**src/rtl/audio_pkg.sv**
```systemverilog
// audio_pkg: shared audio sample/word types and packing constants.
package audio_pkg;
    typedef logic [7:0]  audio_sample_t;
    typedef logic [31:0] audio_word_t;
    localparam audio_sample_t AUDIO_SILENCE = 8'h80;
    localparam int AUDIO_LANES = 4;
endpackage

```
**src/rtl/audio_packer.sv**
```systemverilog
// audio_packer: packs 8-bit samples into 32-bit little-endian words behind a one-deep
// valid/ready output slot, with silence padding of partial words on flush.
module audio_packer
    import audio_pkg::*;
#(
    parameter audio_sample_t PAD_BYTE = AUDIO_SILENCE
) (
    input  logic        clk_i,
    input  logic        reset_i,
    input  logic        sample_valid_i,
    input  logic [7:0]  sample_i,
    output logic        sample_ready_o,
    input  logic        flush_i,
    output logic        word_valid_o,
    output logic [31:0] word_data_o,
    input  logic        word_ready_i,
    output logic [1:0]  byte_sel_o,
    output logic [15:0] word_count_o
);
    logic [1:0]  idx_q, idx_d;
    logic [23:0] acc_q, acc_d;
    audio_word_t word_q, word_d;
    logic        wv_q, wv_d, fp_q, fp_d;
    logic [15:0] cnt_q, cnt_d;
    logic        slot_free, accept, eff_flush, full, flush_act, load;
    logic [2:0]  fill;
    audio_word_t cur, pad_word;

    assign slot_free      = !wv_q || word_ready_i;
    assign sample_ready_o = !fp_q && (idx_q != 2'd3 || slot_free);
    assign accept         = sample_valid_i && sample_ready_o;
    assign eff_flush      = flush_i || fp_q;
    assign fill           = {1'b0, idx_q} + {2'b00, accept};
    assign full           = accept && idx_q == 2'd3;
    assign flush_act      = eff_flush && !full && fill != 3'd0;
    // A completed word always has a free slot, since accepting at lane 3 requires it.
    assign load           = full || (flush_act && slot_free);

    // Lanes holding the accepted byte in place; unfilled lanes become padding, so a full word needs none.
    always_comb begin
        cur = {8'h00, acc_q};
        if (accept) cur[idx_q*8 +: 8] = sample_i;
        pad_word = '0;
        for (int k = 0; k < AUDIO_LANES; k++)
            pad_word[k*8 +: 8] = (3'(k) < fill) ? cur[k*8 +: 8] : PAD_BYTE;
    end

    always_comb begin
        idx_d  = load ? 2'd0 : (accept ? idx_q + 2'd1 : idx_q);
        acc_d  = load ? 24'h0 : (accept ? cur[23:0] : acc_q);
        word_d = load ? pad_word : word_q;
        wv_d   = load || (wv_q && !word_ready_i);
        fp_d   = flush_act && !slot_free;
        cnt_d  = (wv_q && word_ready_i) ? cnt_q + 16'd1 : cnt_q;
    end

    always_ff @(posedge clk_i or posedge reset_i) begin
        if (reset_i) begin
            idx_q  <= '0;
            acc_q  <= '0;
            word_q <= '0;
            wv_q   <= 1'b0;
            fp_q   <= 1'b0;
            cnt_q  <= '0;
        end else begin
            idx_q  <= idx_d;
            acc_q  <= acc_d;
            word_q <= word_d;
            wv_q   <= wv_d;
            fp_q   <= fp_d;
            cnt_q  <= cnt_d;
        end
    end

    assign word_valid_o = wv_q;
    assign word_data_o  = word_q;
    assign byte_sel_o   = idx_q;
    assign word_count_o = cnt_q;
endmodule

```
**config.mk**
```make
export PLATFORM = ihp-sg13g2
export DESIGN_NAME = audio_packer
export DESIGN_NICKNAME = d
export VERILOG_FILES = /design/src/rtl/audio_pkg.sv /design/src/rtl/audio_packer.sv
export SDC_FILE = /design/constraint.sdc
export NUM_CORES = 1
export LEC_CHECK = 0
export CAP_MARGIN = 20
export CORE_ASPECT_RATIO = 0.8
export CORE_UTILIZATION = 60
export CTS_BUF_LIST = sg13g2_buf_16
export DETAILED_ROUTE_END_ITERATION = 7
export DONT_BUFFER_PORTS = 1
export HOLD_SLACK_MARGIN = 0.03
export PLACE_DENSITY = 0.8
export SLEW_MARGIN = 20
export SYNTH_ARGS = -nofsm -noshare
export SYNTH_HDL_FRONTEND = slang
export SYNTH_SLANG_ARGS = --single-unit
```
**constraint.sdc**
```tcl
create_clock -name clk_i -period 3.25 [get_ports clk_i]
set_input_delay 0.325 -clock clk_i [delete_from_list [all_inputs] [get_ports clk_i]]
set_output_delay 0.325 -clock clk_i [all_outputs]
set_load 0.01 [all_outputs]
```
; After elaboration in Yosys (flattened, before gate mapping)
; Cells that the tools add are included.
[totals]
reg_bits = 76
out_inout_bits = 52
inputBits = 13
[op_classes]
n_shift = 2
n_addsub = 4
reduce_logical = 21
order_cmp = 4
mux = 10
n_eq_ne = 2
[ops]
columns = op, n
row1 = 2-to-1 mux 24 bit, 2
row2 = negation 5 -> 34 bit, 1
row3 = "variable shift 8 x 34 -> 32 bit, first input constant", 1
row4 = variable part select 8 x 34 -> 32 bit, 1
row5 = bitwise mux 32 bit, 1
row6 = 2-to-1 mux 32 bit, 1
row7 = 2-to-1 mux 8 bit, 4
row8 = "adder 16 x 1 -> 16 bit, second input constant", 1
row9 = logical AND 1 bit, 9
row10 = "< comparator 1 x 3 -> 1 bit, first input constant", 2
row11 = "< comparator 2 x 3 -> 1 bit, first input constant", 2
row12 = logical NOT 1 bit, 5
row13 = logical OR 1 bit, 5
row14 = 2-to-1 mux 2 bit, 2
row15 = adder 2 x 1 -> 3 bit, 1
row16 = nonzero test 3 bit, 1
row17 = "adder 2 x 1 -> 2 bit, second input constant", 1
row18 = "equality test 2 bit, second input constant", 1
row19 = "inequality test 2 bit, second input constant", 1
row20 = nonzero test 2 bit, 1

; Longest topological paths before layout
; Gate-level depths: netlist of the first run.
[logic_depth]
word_depth = 12
ltp_mapped = 7
mapped_depth_nobuf = 4

; Least setup slack after synthesis of the first run
; No wires, ideal clock.
[synth_path]
path_kind = input -> register
start = input word_ready_i
end = register cnt_q[12], in the netlist word_count_o[12]
setup_ns = 0.123
stages = 4
path_slack_ns = 2.087
t_arrival_ns = 1.040
path_cell_list = nand4_1 > nor3_2 > nand4_1 > xnor2_1
[synth_between]
elab_chain_len = 1
[synth_rtl]
columns = element, line_no
row1 = start: declaration, audio_packer.sv:16  ; input logic word_ready_i,
row2 = logical AND 1 bit, audio_packer.sv:54  ; cnt_d = (wv_q && word_ready_i) ? cnt_q + 16'd1 : cnt_q;
row3 = end signal: assignment, audio_packer.sv:71  ; cnt_q <= cnt_d;
row4 = end: declaration, audio_packer.sv:24  ; logic [15:0] cnt_q, cnt_d;
; Every way passes these cells.
; A chain may end at the register's enable or synchronous reset.

; Final worst setup path of the first run
[layout_path]
start = register idx_q[1], in the netlist byte_sel_o[1]
end = register word_q[19], in the netlist word_data_o[19]
[layout_between]
elab_chain_len = 10
elab_cells_between_ends = 20
cone_classes = add/sub: 2 / order compare: 1 / eq/ne: 2 / shift: 2 / mux: 3 / reduce/logical: 10
[layout_rtl]
columns = element, line_no
row1 = start: declaration, audio_packer.sv:20  ; logic [1:0] idx_q, idx_d;
row2 = start signal: assignment, audio_packer.sv:66  ; idx_q <= idx_d;
row3 = branches (longest 10 deep; another with negation 5 -> 34 bit), n/a
row4 = end signal: assignment, audio_packer.sv:68  ; word_q <= word_d;
row5 = end: declaration, audio_packer.sv:22  ; audio_word_t word_q, word_d;
; Several ways; the timed one is not identified.

==> impl_metrics.csv, run 1 <==
group,metric,value,unit
cells_and_area,drive_above_1_share,0.0591,
pwr,p_int,0.00276,W
pwr,swShare,0.222,
sta,final-hold-violation-count,0,
place,dp_hpwl,8.44,mm
cts,clock-sinks,76,
critical_path,cp-end-kind,"flop",
sta,worst_pin_slew,496,ps
cells_and_area,area_delta_synth_final,13.6,%
pwr,p_seq_frac,0.544,
cells_and_area,stdcell_area,7210,um2
cts,postCtsSetupRepairBufs,0,
cts,clock_latency,210,ps
cts,cts_buffers,17,
route,dr.pass1.iters,4,
cells_and_area,antenna_cells,0,
die,die-area,19000,um2
global_route,antenna_found_initial,0,
place,io_buffer_count,0,
critical_path,crit_type,"flop to flop",
critical_path,start_kind,"flop",
run,max_cap_violations,0,
sta,drv_fanout,1,
synth,ys_top_cells_by_area,"dfrbpq_1 59%, mux2_1 9.2%, nand2_1 5.3%",
route,drt_iter0_drc,136,
pwr,power,0.00355,W
sta,relSlewSlack,0.802,
place,post_dp_cell_area,6410,um2
critical_path,startpoint,"byte_sel_o[1]",
pwr,switchingPower,0.000786,W
critical_path,worstPathRequired,3330,ps
status,status,"finished, violations left",
sta,clock.fmax,0.602,GHz
sta,tns,0,ps
status,violations,"max-fanout violations",
route,num_vias,2454,
synth,syn_area,6340,um2
pwr,combPwrFrac,0.158,
die,tapCellCount,0,
pwr,p_leak,226,nW
synth,ys_top_cells_by_count,"76 x dfrbpq_1, 46 x nand2_1, 32 x mux2_1, 29 x inv_1, 24 x o21ai_1",
synth,synth_flop_cell,"dfrbpq_1",
global_route,grt_max_degree,17,
critical_path,cp.arrival,1750,ps
sta,setup_viol_count_final,0,
die,coreArea,9930,um2
critical_path,crit_chain,"buf_1 > or2_1 > a21oi_1 > nor3_2 > buf_1 > buf_1 > mux2_1",
synth,synth_top_area_cell,"dfrbpq_1",
sta,fin_skew,5.34,ps
route,remaining_drc_errors,0,
die,die_w,150,um
route,wirelength,11.0,mm
synth,yosysMostFrequentCell,"dfrbpq_1",
critical_path,timing.rr.start,"byte_sel_o[1]",
sta,drv_slew,0,
synth,ys_ff_latch,76,
synth,synthDistinctLibCells,29,
route,postRouteAntennaNets,0,
synth,yosysWarnings,1,
sta,fin_crit_sh,0.511,
route,wl_per_cell,29.7,um
place,place.gp.congestion,0.489,
cts,cts_tree,"built",
cts,cts_root_buffer,"buf_16",
cells_and_area,fin_nets,383,
global_route,grt_usage,0.0822,
pwr,clkPwrFrac,0.298,
cts,ctsHoldBuffers,0,
critical_path,crit_fanout,8,
sta,rsz0062_at_grt,"no",
global_route,grt_overflow_total,0,
global_route,grt_pass1_vias,2516,
die,boundaryPins,65,
critical_path,critPathMaxStageDelay,240,ps
route,vias_per_cell,6.60,
cts,clockBufferDepth,2,
die,rows,23,
synth,synth_top_area_share,0.587,
synth,synth-seq-area-share,0.587,
die,start_util,0.638,
global_route,grt_pass1_wl,17.4,mm
critical_path,crit_top_cell,"buf_1",
pwr,vdd_drop_max,0.00554,V
critical_path,crit_buf_inv,3,
critical_path,critical-path-top-delay-family,"buffers and inverters",
cts,postCtsResizedCells,0,
cts,cts.clk_slew.worst_paths,20,ps
worst_hold_path,min-delay-start,"sample_i[4]",
synth,syn_inst,337,
synth,syn_nets,350,
cts,h-tree-depth,4,
synth,syn_avg_cell_area,18.8,um2
sta,hold_slack,215,ps
critical_path,cpMaxStageDelayCell,"nor3_2",
critical_path,ff2ff_setup_slack,1590,ps
sta,post-route-min-period,1660,ps
pwr,powerDensity,492,nW/um2
die,die_height,127,um
worst_hold_path,min_path_type,"input port to flop",
[cells in the final DEF, fill, tap and decap left out, types with 3 or more instances in the layout]
master,instances
dfrbpq_1,76
nand2_1,46
inv_1,33
mux2_1,32
buf_1,31
o21ai_1,24
a21oi_1,22
buf_16,17
nand3_1,14
xnor2_1,12
nor2_1,11
nor2b_1,9
a22oi_1,9
and2_1,8
nand4_1,5
xor2_1,4
nand2b_1,4
nor3_2,3
[layout make-up]
cell class	count	area (um2)
inverter	29	158
clock buffer	17	771
fill	400	2730
clock inverter	4	21.8
timing repair buffer	31	225
sequential	76	3720
multi-input combinational	215	2310
[power groups by stage]
stage | registers (W) | logic, W | clock network (W)
3_3_place_gp | 0.00194 | 0.000534 | 0
6_report | 0.00193 | 0.000560 | 0.00106
4_1_cts | 0.00194 | 0.000560 | 0.00106
2_1_floorplan | 0.00188 | 0.000463 | 0
3_5_place_dp | 0.00195 | 0.000555 | 0
5_1_grt | 0.00196 | 0.000625 | 0.00110
[per-stage QoR]
stage          cells  setup WS, ps   util
2_1_floorplan    337          1400      -
4_1_cts          372          1600  0.726
5_1_grt          372          1460  0.726
3_5_place_dp     351          1620  0.646
3_3_place_gp     351          1670  0.646
6_report         372          1590  0.726
[flip-flops by register name, summed over array words and instances, names as in the netlist]
| signal | count |
|---|---|
| word_valid_o | 1 |
| word_count_o | 16 |
| fp_q | 1 |
| byte_sel_o | 2 |
| word_data_o | 32 |
| acc_q | 24 |
[path summary, 6_finish.rpt]
check,endpoint,depth (start not counted)
min in group asynchronous,word_data_o[1],1
worst min-delay path,word_data_o[28],2
worst min register to register,acc_q[13],2
worst max register to register,word_data_o[19],7
worst max-delay path,word_data_o[19],7
max in group asynchronous,acc_q[19],4
[layer usage]
| metal | track usage | wire length [um] | vias up |
|---|---|---|---|
| Metal5 | 0 | 0 | - |
| Metal3 | 0.137 | 5170 | 48 |
| Metal2 | 0.198 | 5590 | 1146 |
| Metal1 | - | - | 1260 |
| Metal4 | 0 | 270 | 0 |
[cell families (layout without fill, tap and decap cells)]
group	after synthesis	in the layout	synth area share
and+or+nand+nor	110	110	0.150
DFF	76	76	0.587
AOI/OAI and AO/OA	57	57	0.0855
buffers and inverters	46	81	0.0489
muxes	32	32	0.0916
xor gates and xnor gates	16	16	0.0366
No activity file was read; power rests on OpenSTA's default activity.
==> run 2, diff against run 1 <==
--- a/config.mk
+++ b/config.mk
@@ -7,12 +7,12 @@
 export LEC_CHECK = 0
 export CAP_MARGIN = 20
 export CORE_ASPECT_RATIO = 0.8
-export CORE_UTILIZATION = 60
+export CORE_UTILIZATION = 55
 export CTS_BUF_LIST = sg13g2_buf_16
 export DETAILED_ROUTE_END_ITERATION = 7
 export DONT_BUFFER_PORTS = 1
 export HOLD_SLACK_MARGIN = 0.03
-export PLACE_DENSITY = 0.8
+export PLACE_DENSITY = 0.77
 export SLEW_MARGIN = 20
 export SYNTH_ARGS = -nofsm -noshare
 export SYNTH_HDL_FRONTEND = slang
==> constraint.sdc (replaced) <==
create_clock -name clk_i -period 1.45 [get_ports clk_i]
set_input_delay 0.145 -clock clk_i [delete_from_list [all_inputs] [get_ports clk_i]]
set_output_delay 0.145 -clock clk_i [all_outputs]
set_load 0.01 [all_outputs]
==> run 2 against run 1 <==
Total power up 130%; worst hold slack worse by 180 ps; combinational power up 140%; via count increased by 0.61%; first-iteration DRC count up 51%; global-route usage decreased by 0.35 points; non-clock buffer count grew 15; clock skew grew 1.4 ps; count of clock-buffer cells in the layout is the same; the run still ends with max-fanout violations unresolved; highest routed layer unchanged; register-to-register slack got worse by 1400 ps; die area up 6.7%; largest cell class unchanged; largest power group unchanged; sequential share of layout area decreased by 1.2 points.
==> impl_metrics.csv, run 2 (synthesized netlist as in run 1, its figures left out) <==
group,metric,value,unit
status,status,"finished, violations left",
status,violations,"max-fanout violations",
sta,timing.final.ws_setup,154,ps
worst_hold_path,min_path_type,"input port to flop",
cts,clock_latency,210,ps
route,wl_per_cell,29.2,um
run,max_cap_violations,0,
worst_hold_path,min-delay-start,"sample_i[3]",
pwr,powerDensity,1090,nW/um2
cts,cts_root_buffer,"buf_16",
worst_hold_path,hold_path_end,"word_data_o[27]",
route,wirelength,11.3,mm
sta,clock.fmax,0.772,GHz
place,dp_hpwl,8.63,mm
cells_and_area,fin_nets,398,
cells_and_area,largest_reg_flops,32,
sta,post-route-min-period,1300,ps
sta,tns,0,ps
sta,rsz0062_at_grt,"no",
global_route,grt_max_degree,17,
global_route,grt_overflow_total,0,
critical_path,cpMaxStageDelayCell,"nand3_1",
sta,final-hold-violation-count,0,
global_route,antenna_found_initial,0,
critical_path,timing.rr.start,"byte_sel_o[1]",
die,rows,25,
place,place.gp.congestion,0.510,
critical_path,worstPathRequired,1540,ps
route,postRouteAntennaNets,0,
critical_path,cp.arrival,1390,ps
cts,h-tree-depth,4,
die,die_height,131,um
critical_path,rr_endpoint,"acc_q[17]",
sta,fin_skew,6.73,ps
cts,clock-sinks,76,
critical_path,cp-end-kind,"flop",
critical_path,crit_fanout,8,
cells_and_area,final_common_cell,"dfrbpq_1",
cells_and_area,layout_common_cells,"76 x dfrbpq_1, 46 x nand2_1, 39 x buf_1",
die,die-area,20300,um2
cts,clockBufferDepth,2,
cells_and_area,area_delta_synth_final,16.5,%
critical_path,ff2ff_setup_slack,150,ps
place,pre_cts_slack,95.9,ps
cells_and_area,antenna_cells,0,
critical_path,crit_chain,"buf_1 > nand3_1 > mux2_1 > and2_1",
route,dr.pass1.iters,4,
global_route,grt_pass1_wl,18.1,mm
sta,worst_pin_slew,441,ps
die,boundaryPins,65,
sta,setup_viol_count_final,0,
route,vias_per_cell,6.38,
route,drt_iter0_drc,205,
sta,hold_slack,39.4,ps
sta,drv_slew,0,
global_route,grt_pass1_vias,2651,
sta,drv_fanout,1,
cts,cts_tree,"built",
critical_path,start_kind,"flop",
sta,relSlewSlack,0.824,
pwr,vdd_drop_max,0.0217,V
critical_path,crit_buf_inv,1,
cts,cts_buffers,17,
pwr,p_leak,300,nW
die,start_util,0.561,
die,coreArea,11300,um2
route,remaining_drc_errors,0,
critical_path,rr_worst_depth,4,
die,tapCellCount,0,
critical_path,crit_type,"flop to flop",
cts,cts.clk_slew.worst_paths,20,ps
cells_and_area,drive_above_1_share,0.0724,
critical_path,critical-path-top-delay-family,"simple AND/OR/NAND/NOR gates",
place,io_buffer_count,0,
cts,postCtsResizedCells,0,
route,num_vias,2469,
global_route,grt_usage,0.0786,
die,die_w,155,um
sta,fin_crit_sh,0.894,
critical_path,critPathMaxStageDelay,410,ps
worst_hold_path,hold_depth,2,
## run 2: cell types whose count changed in the layout (fill, tap and decap cells not counted), sizes merged
cell	change
buf	+13
dlygate4sd3	+2
## run 2: per-stage QoR
stage	util	std cells	area (um2)	total power, W
final	0.654	387	7380	0.00803
after global routing	0.654	387	7380	0.00838
after CTS	0.652	386	7360	0.00806
after detailed placement	0.579	363	6540	0.00568
after floorplan	-	337	6340	0.00525
after global placement	0.579	363	6540	0.00561
## run 2: worst max-delay path by stage
stage / from / to / cells past startpoint / slack, ps
floorplan: word_valid_o / word_count_o[12] / 4 / 350
global placement: fp_q / word_data_o[11] / 5 / 180
detailed placement: byte_sel_o[1] / word_data_o[5] / 5 / 100
CTS: byte_sel_o[1] / word_data_o[5] / 5 / 80
global route: byte_sel_o[1] / acc_q[16] / 4 / 40
finish: byte_sel_o[1] / acc_q[17] / 4 / 150
## run 2: power by group
part	switching, W	internal [W]
clock network	0.000662	0.00170
logic	0.000673	0.000671
registers	0.000433	0.00389
total	0.00177	0.00626
## run 2: worst register-to-register path, delay by kind of cell (launching register included)
kind,cells,stage delay (ps)
buf+inv,1,190
flops,1,260
mux,1,230
simple gates,2,500
## run 2: area by class of cell
cell class,count,area [um2]
Clock buffer,17,771
Clock inverter,4,21.8
Inverter,29,160
Sequential cell,76,3720
Fill cell,514,3910
Timing Repair Buffer,46,401
Multi-Input combinational cell,215,2310
## run 2: per-layer routing
layer   vias to the layer above  GRT usage  wire length (um)
Metal4                        0          0               163
Metal2                     1150      0.191              5890
Metal5                        -          0                 0
Metal1                     1287          -                 -
Metal3                       32      0.130              5230
## run 2: timing repair
item / CTS / global route
hold buffers: 2 / 0
setup endpoints to repair: 0 / 27
setup buffers: 0 / 1
endpoints found under the hold margin: 2 / 0
==> run 3, diff against run 2 <==
==> constraint.sdc (replaced) <==
create_clock -name clk_i -period 1.45 [get_ports clk_i]
set_input_delay 0.29 -clock clk_i [delete_from_list [all_inputs] [get_ports clk_i]]
set_output_delay 0.29 -clock clk_i [all_outputs]
set_load 0.01 [all_outputs]
==> run 3 against run 2 <==
The flow still finishes with violations (max-fanout violations); sequential power barely moved; critical path type unchanged; largest cell class unchanged; cell count shrank 1.6%; maximum frequency fell by 2.8%; die area stayed put.
==> impl_metrics.csv, run 3 (synthesized netlist as in run 1, its figures left out) <==
group,metric,value,unit
cts,cts_buffers,17,
pwr,vdd_drop_max,0.0102,V
die,die_w,155,um
critical_path,critPathMaxStageDelay,250,ps
cells_and_area,layout_common_cells,"76 x dfrbpq_1, 46 x nand2_1, 35 x buf_1",
sta,relSlewSlack,0.825,
place,io_buffer_count,0,
critical_path,ff2ff_setup_slack,120,ps
global_route,metal2_usage,0.186,
die,rows,25,
cells_and_area,n_fill_cell,531,
cells_and_area,drive_above_1_share,0.0735,
cells_and_area,final_util,0.645,
route,remaining_drc_errors,0,
die,die_height,131,um
critical_path,rr_worst_depth,5,
route,dr.pass1.iters,4,
sta,setup_viol_count_final,0,
pwr,p_leak,302,nW
status,status,"finished, violations left",
global_route,grt_overflow_total,0,
cells_and_area,area_delta_synth_final,14.9,%
sta,timing.final.ws_setup,116,ps
cells_and_area,regArea,3720,um2
cts,clockBufferDepth,2,
global_route,use_metal3,0.126,
die,start_util,0.561,
run,max_cap_violations,0,
cts,cts_root_buffer,"buf_16",
critical_path,cp-end-kind,"flop",
route,wirelength,11.0,mm
global_route,grt_pass1_vias,2552,
worst_hold_path,hold_depth,2,
die,tapCellCount,0,
status,violations,"max-fanout violations",
route,num_vias,2425,
cts,clock_latency,220,ps
route,drt_iter0_drc,156,
cells_and_area,largest_reg_flops,32,
sta,worst_pin_slew,440,ps
die,coreArea,11300,um2
critical_path,startpoint,"fp_q",
cts,cts_tree,"built",
route,wl_per_cell,28.8,um
cells_and_area,multi_input_comb_area,2310,um2
worst_hold_path,min_path_type,"input port to flop",
critical_path,crit_fanout,8,
worst_hold_path,hold_path_end,"word_data_o[28]",
critical_path,cp.arrival,1430,ps
die,die-area,20300,um2
place,dp_hpwl,8.43,mm
sta,tns,0,ps
cts,cts.clk_slew.worst_paths,20,ps
place,pre_cts_slack,117,ps
route,postRouteAntennaNets,0,
cts,h-tree-depth,4,
critical_path,timing.rr.start,"fp_q",
global_route,antenna_found_initial,0,
sta,post-route-min-period,1330,ps
cells_and_area,fin_nets,392,
critical_path,worstPathRequired,1540,ps
critical_path,crit_type,"flop to flop",
cells_and_area,final_common_cell,"dfrbpq_1",
critical_path,crit_chain,"or2_1 > a21oi_1 > nor3_2 > buf_1 > mux2_1",
global_route,grt_pass1_wl,17.5,mm
global_route,gr-usage-metal4,0,
cells_and_area,antenna_cells,0,
global_route,grt.busiest_layer,"Metal2",
worst_hold_path,min-delay-start,"sample_i[4]",
critical_path,cpMaxStageDelayCell,"buf_1",
sta,fin_skew,10.2,ps
critical_path,rr_endpoint,"word_data_o[11]",
sta,drv_fanout,1,
cts,clock-sinks,76,
pwr,powerDensity,1090,nW/um2
sta,clock.fmax,0.750,GHz
die,boundaryPins,65,
critical_path,start_kind,"flop",
place,place.gp.congestion,0.508,
pwr,power,0.00797,W
sta,drv_slew,0,
global_route,grt_max_degree,17,
route,vias_per_cell,6.36,
sta,final-hold-violation-count,0,
sta,fin_crit_sh,0.920,
global_route,grt_usage,0.0765,
==> run 3: changes by cell type in the layout (fill, tap and decap cells not counted), sizes merged <==
| cell | change |
|---|---|
| buf | -4 |
| dlygate4sd3 | -2 |
==> run 3: cell type report <==
class	instances	share of cell area
clock buffer	17	0.106
inverter	29	0.0219
clock inverter	4	0.00299
sequential	76	0.511
multi-input combinational	215	0.317
timing repair buffer	40	0.0418
==> run 3: stage by stage <==
step / std cells / area [um2] / hold WS [ps]
after global routing: 381 / 7290 / 165
after global placement: 360 / 6490 / 285
after floorplan: 337 / 6340 / 275
final: 381 / 7290 / 181
after CTS: 381 / 7280 / 171
after detailed placement: 360 / 6490 / 291
==> run 3: worst max path at each step <==
stage	end	slack (ps)	depth (start not counted)
finish	word_data_o[11]	120	5
global route	word_data_o[13]	-3	5
CTS	word_data_o[29]	110	6
detailed placement	word_data_o[29]	120	6
global placement	word_data_o[23]	110	5
floorplan	acc_q[0]	290	1
==> run 3: timing repair <==
item | 4_1_cts | 5_1_grt
hold endpoints to repair | 0 | 0
hold buffers | 0 | 0
setup endpoints to repair | 0 | 15
setup buffers | 0 | 0
gates resized for setup | 0 | 3
==> run 3: layer usage <==
metal,vias to the layer above,routed length (um)
Metal1,1275,-
Metal2,1111,5650
Metal3,37,5140
Metal4,2,171
Metal5,-,9
==> run 3: power breakdown <==
part,internal (W),total [W],switching [W]
combinational,0.000624,0.00127,0.000644
sequential,0.00389,0.00434,0.000443
clock,0.00170,0.00237,0.000672
==> run 3: worst max-delay path: cells and delay by family, from the launching register on <==
family                 cells  cell delay (ps)
muxes                      1              200
buffers and inverters      1              250
and+or+nand+nor            2              390
AOI/OAI and AO/OA          1              120
DFF                        1              240
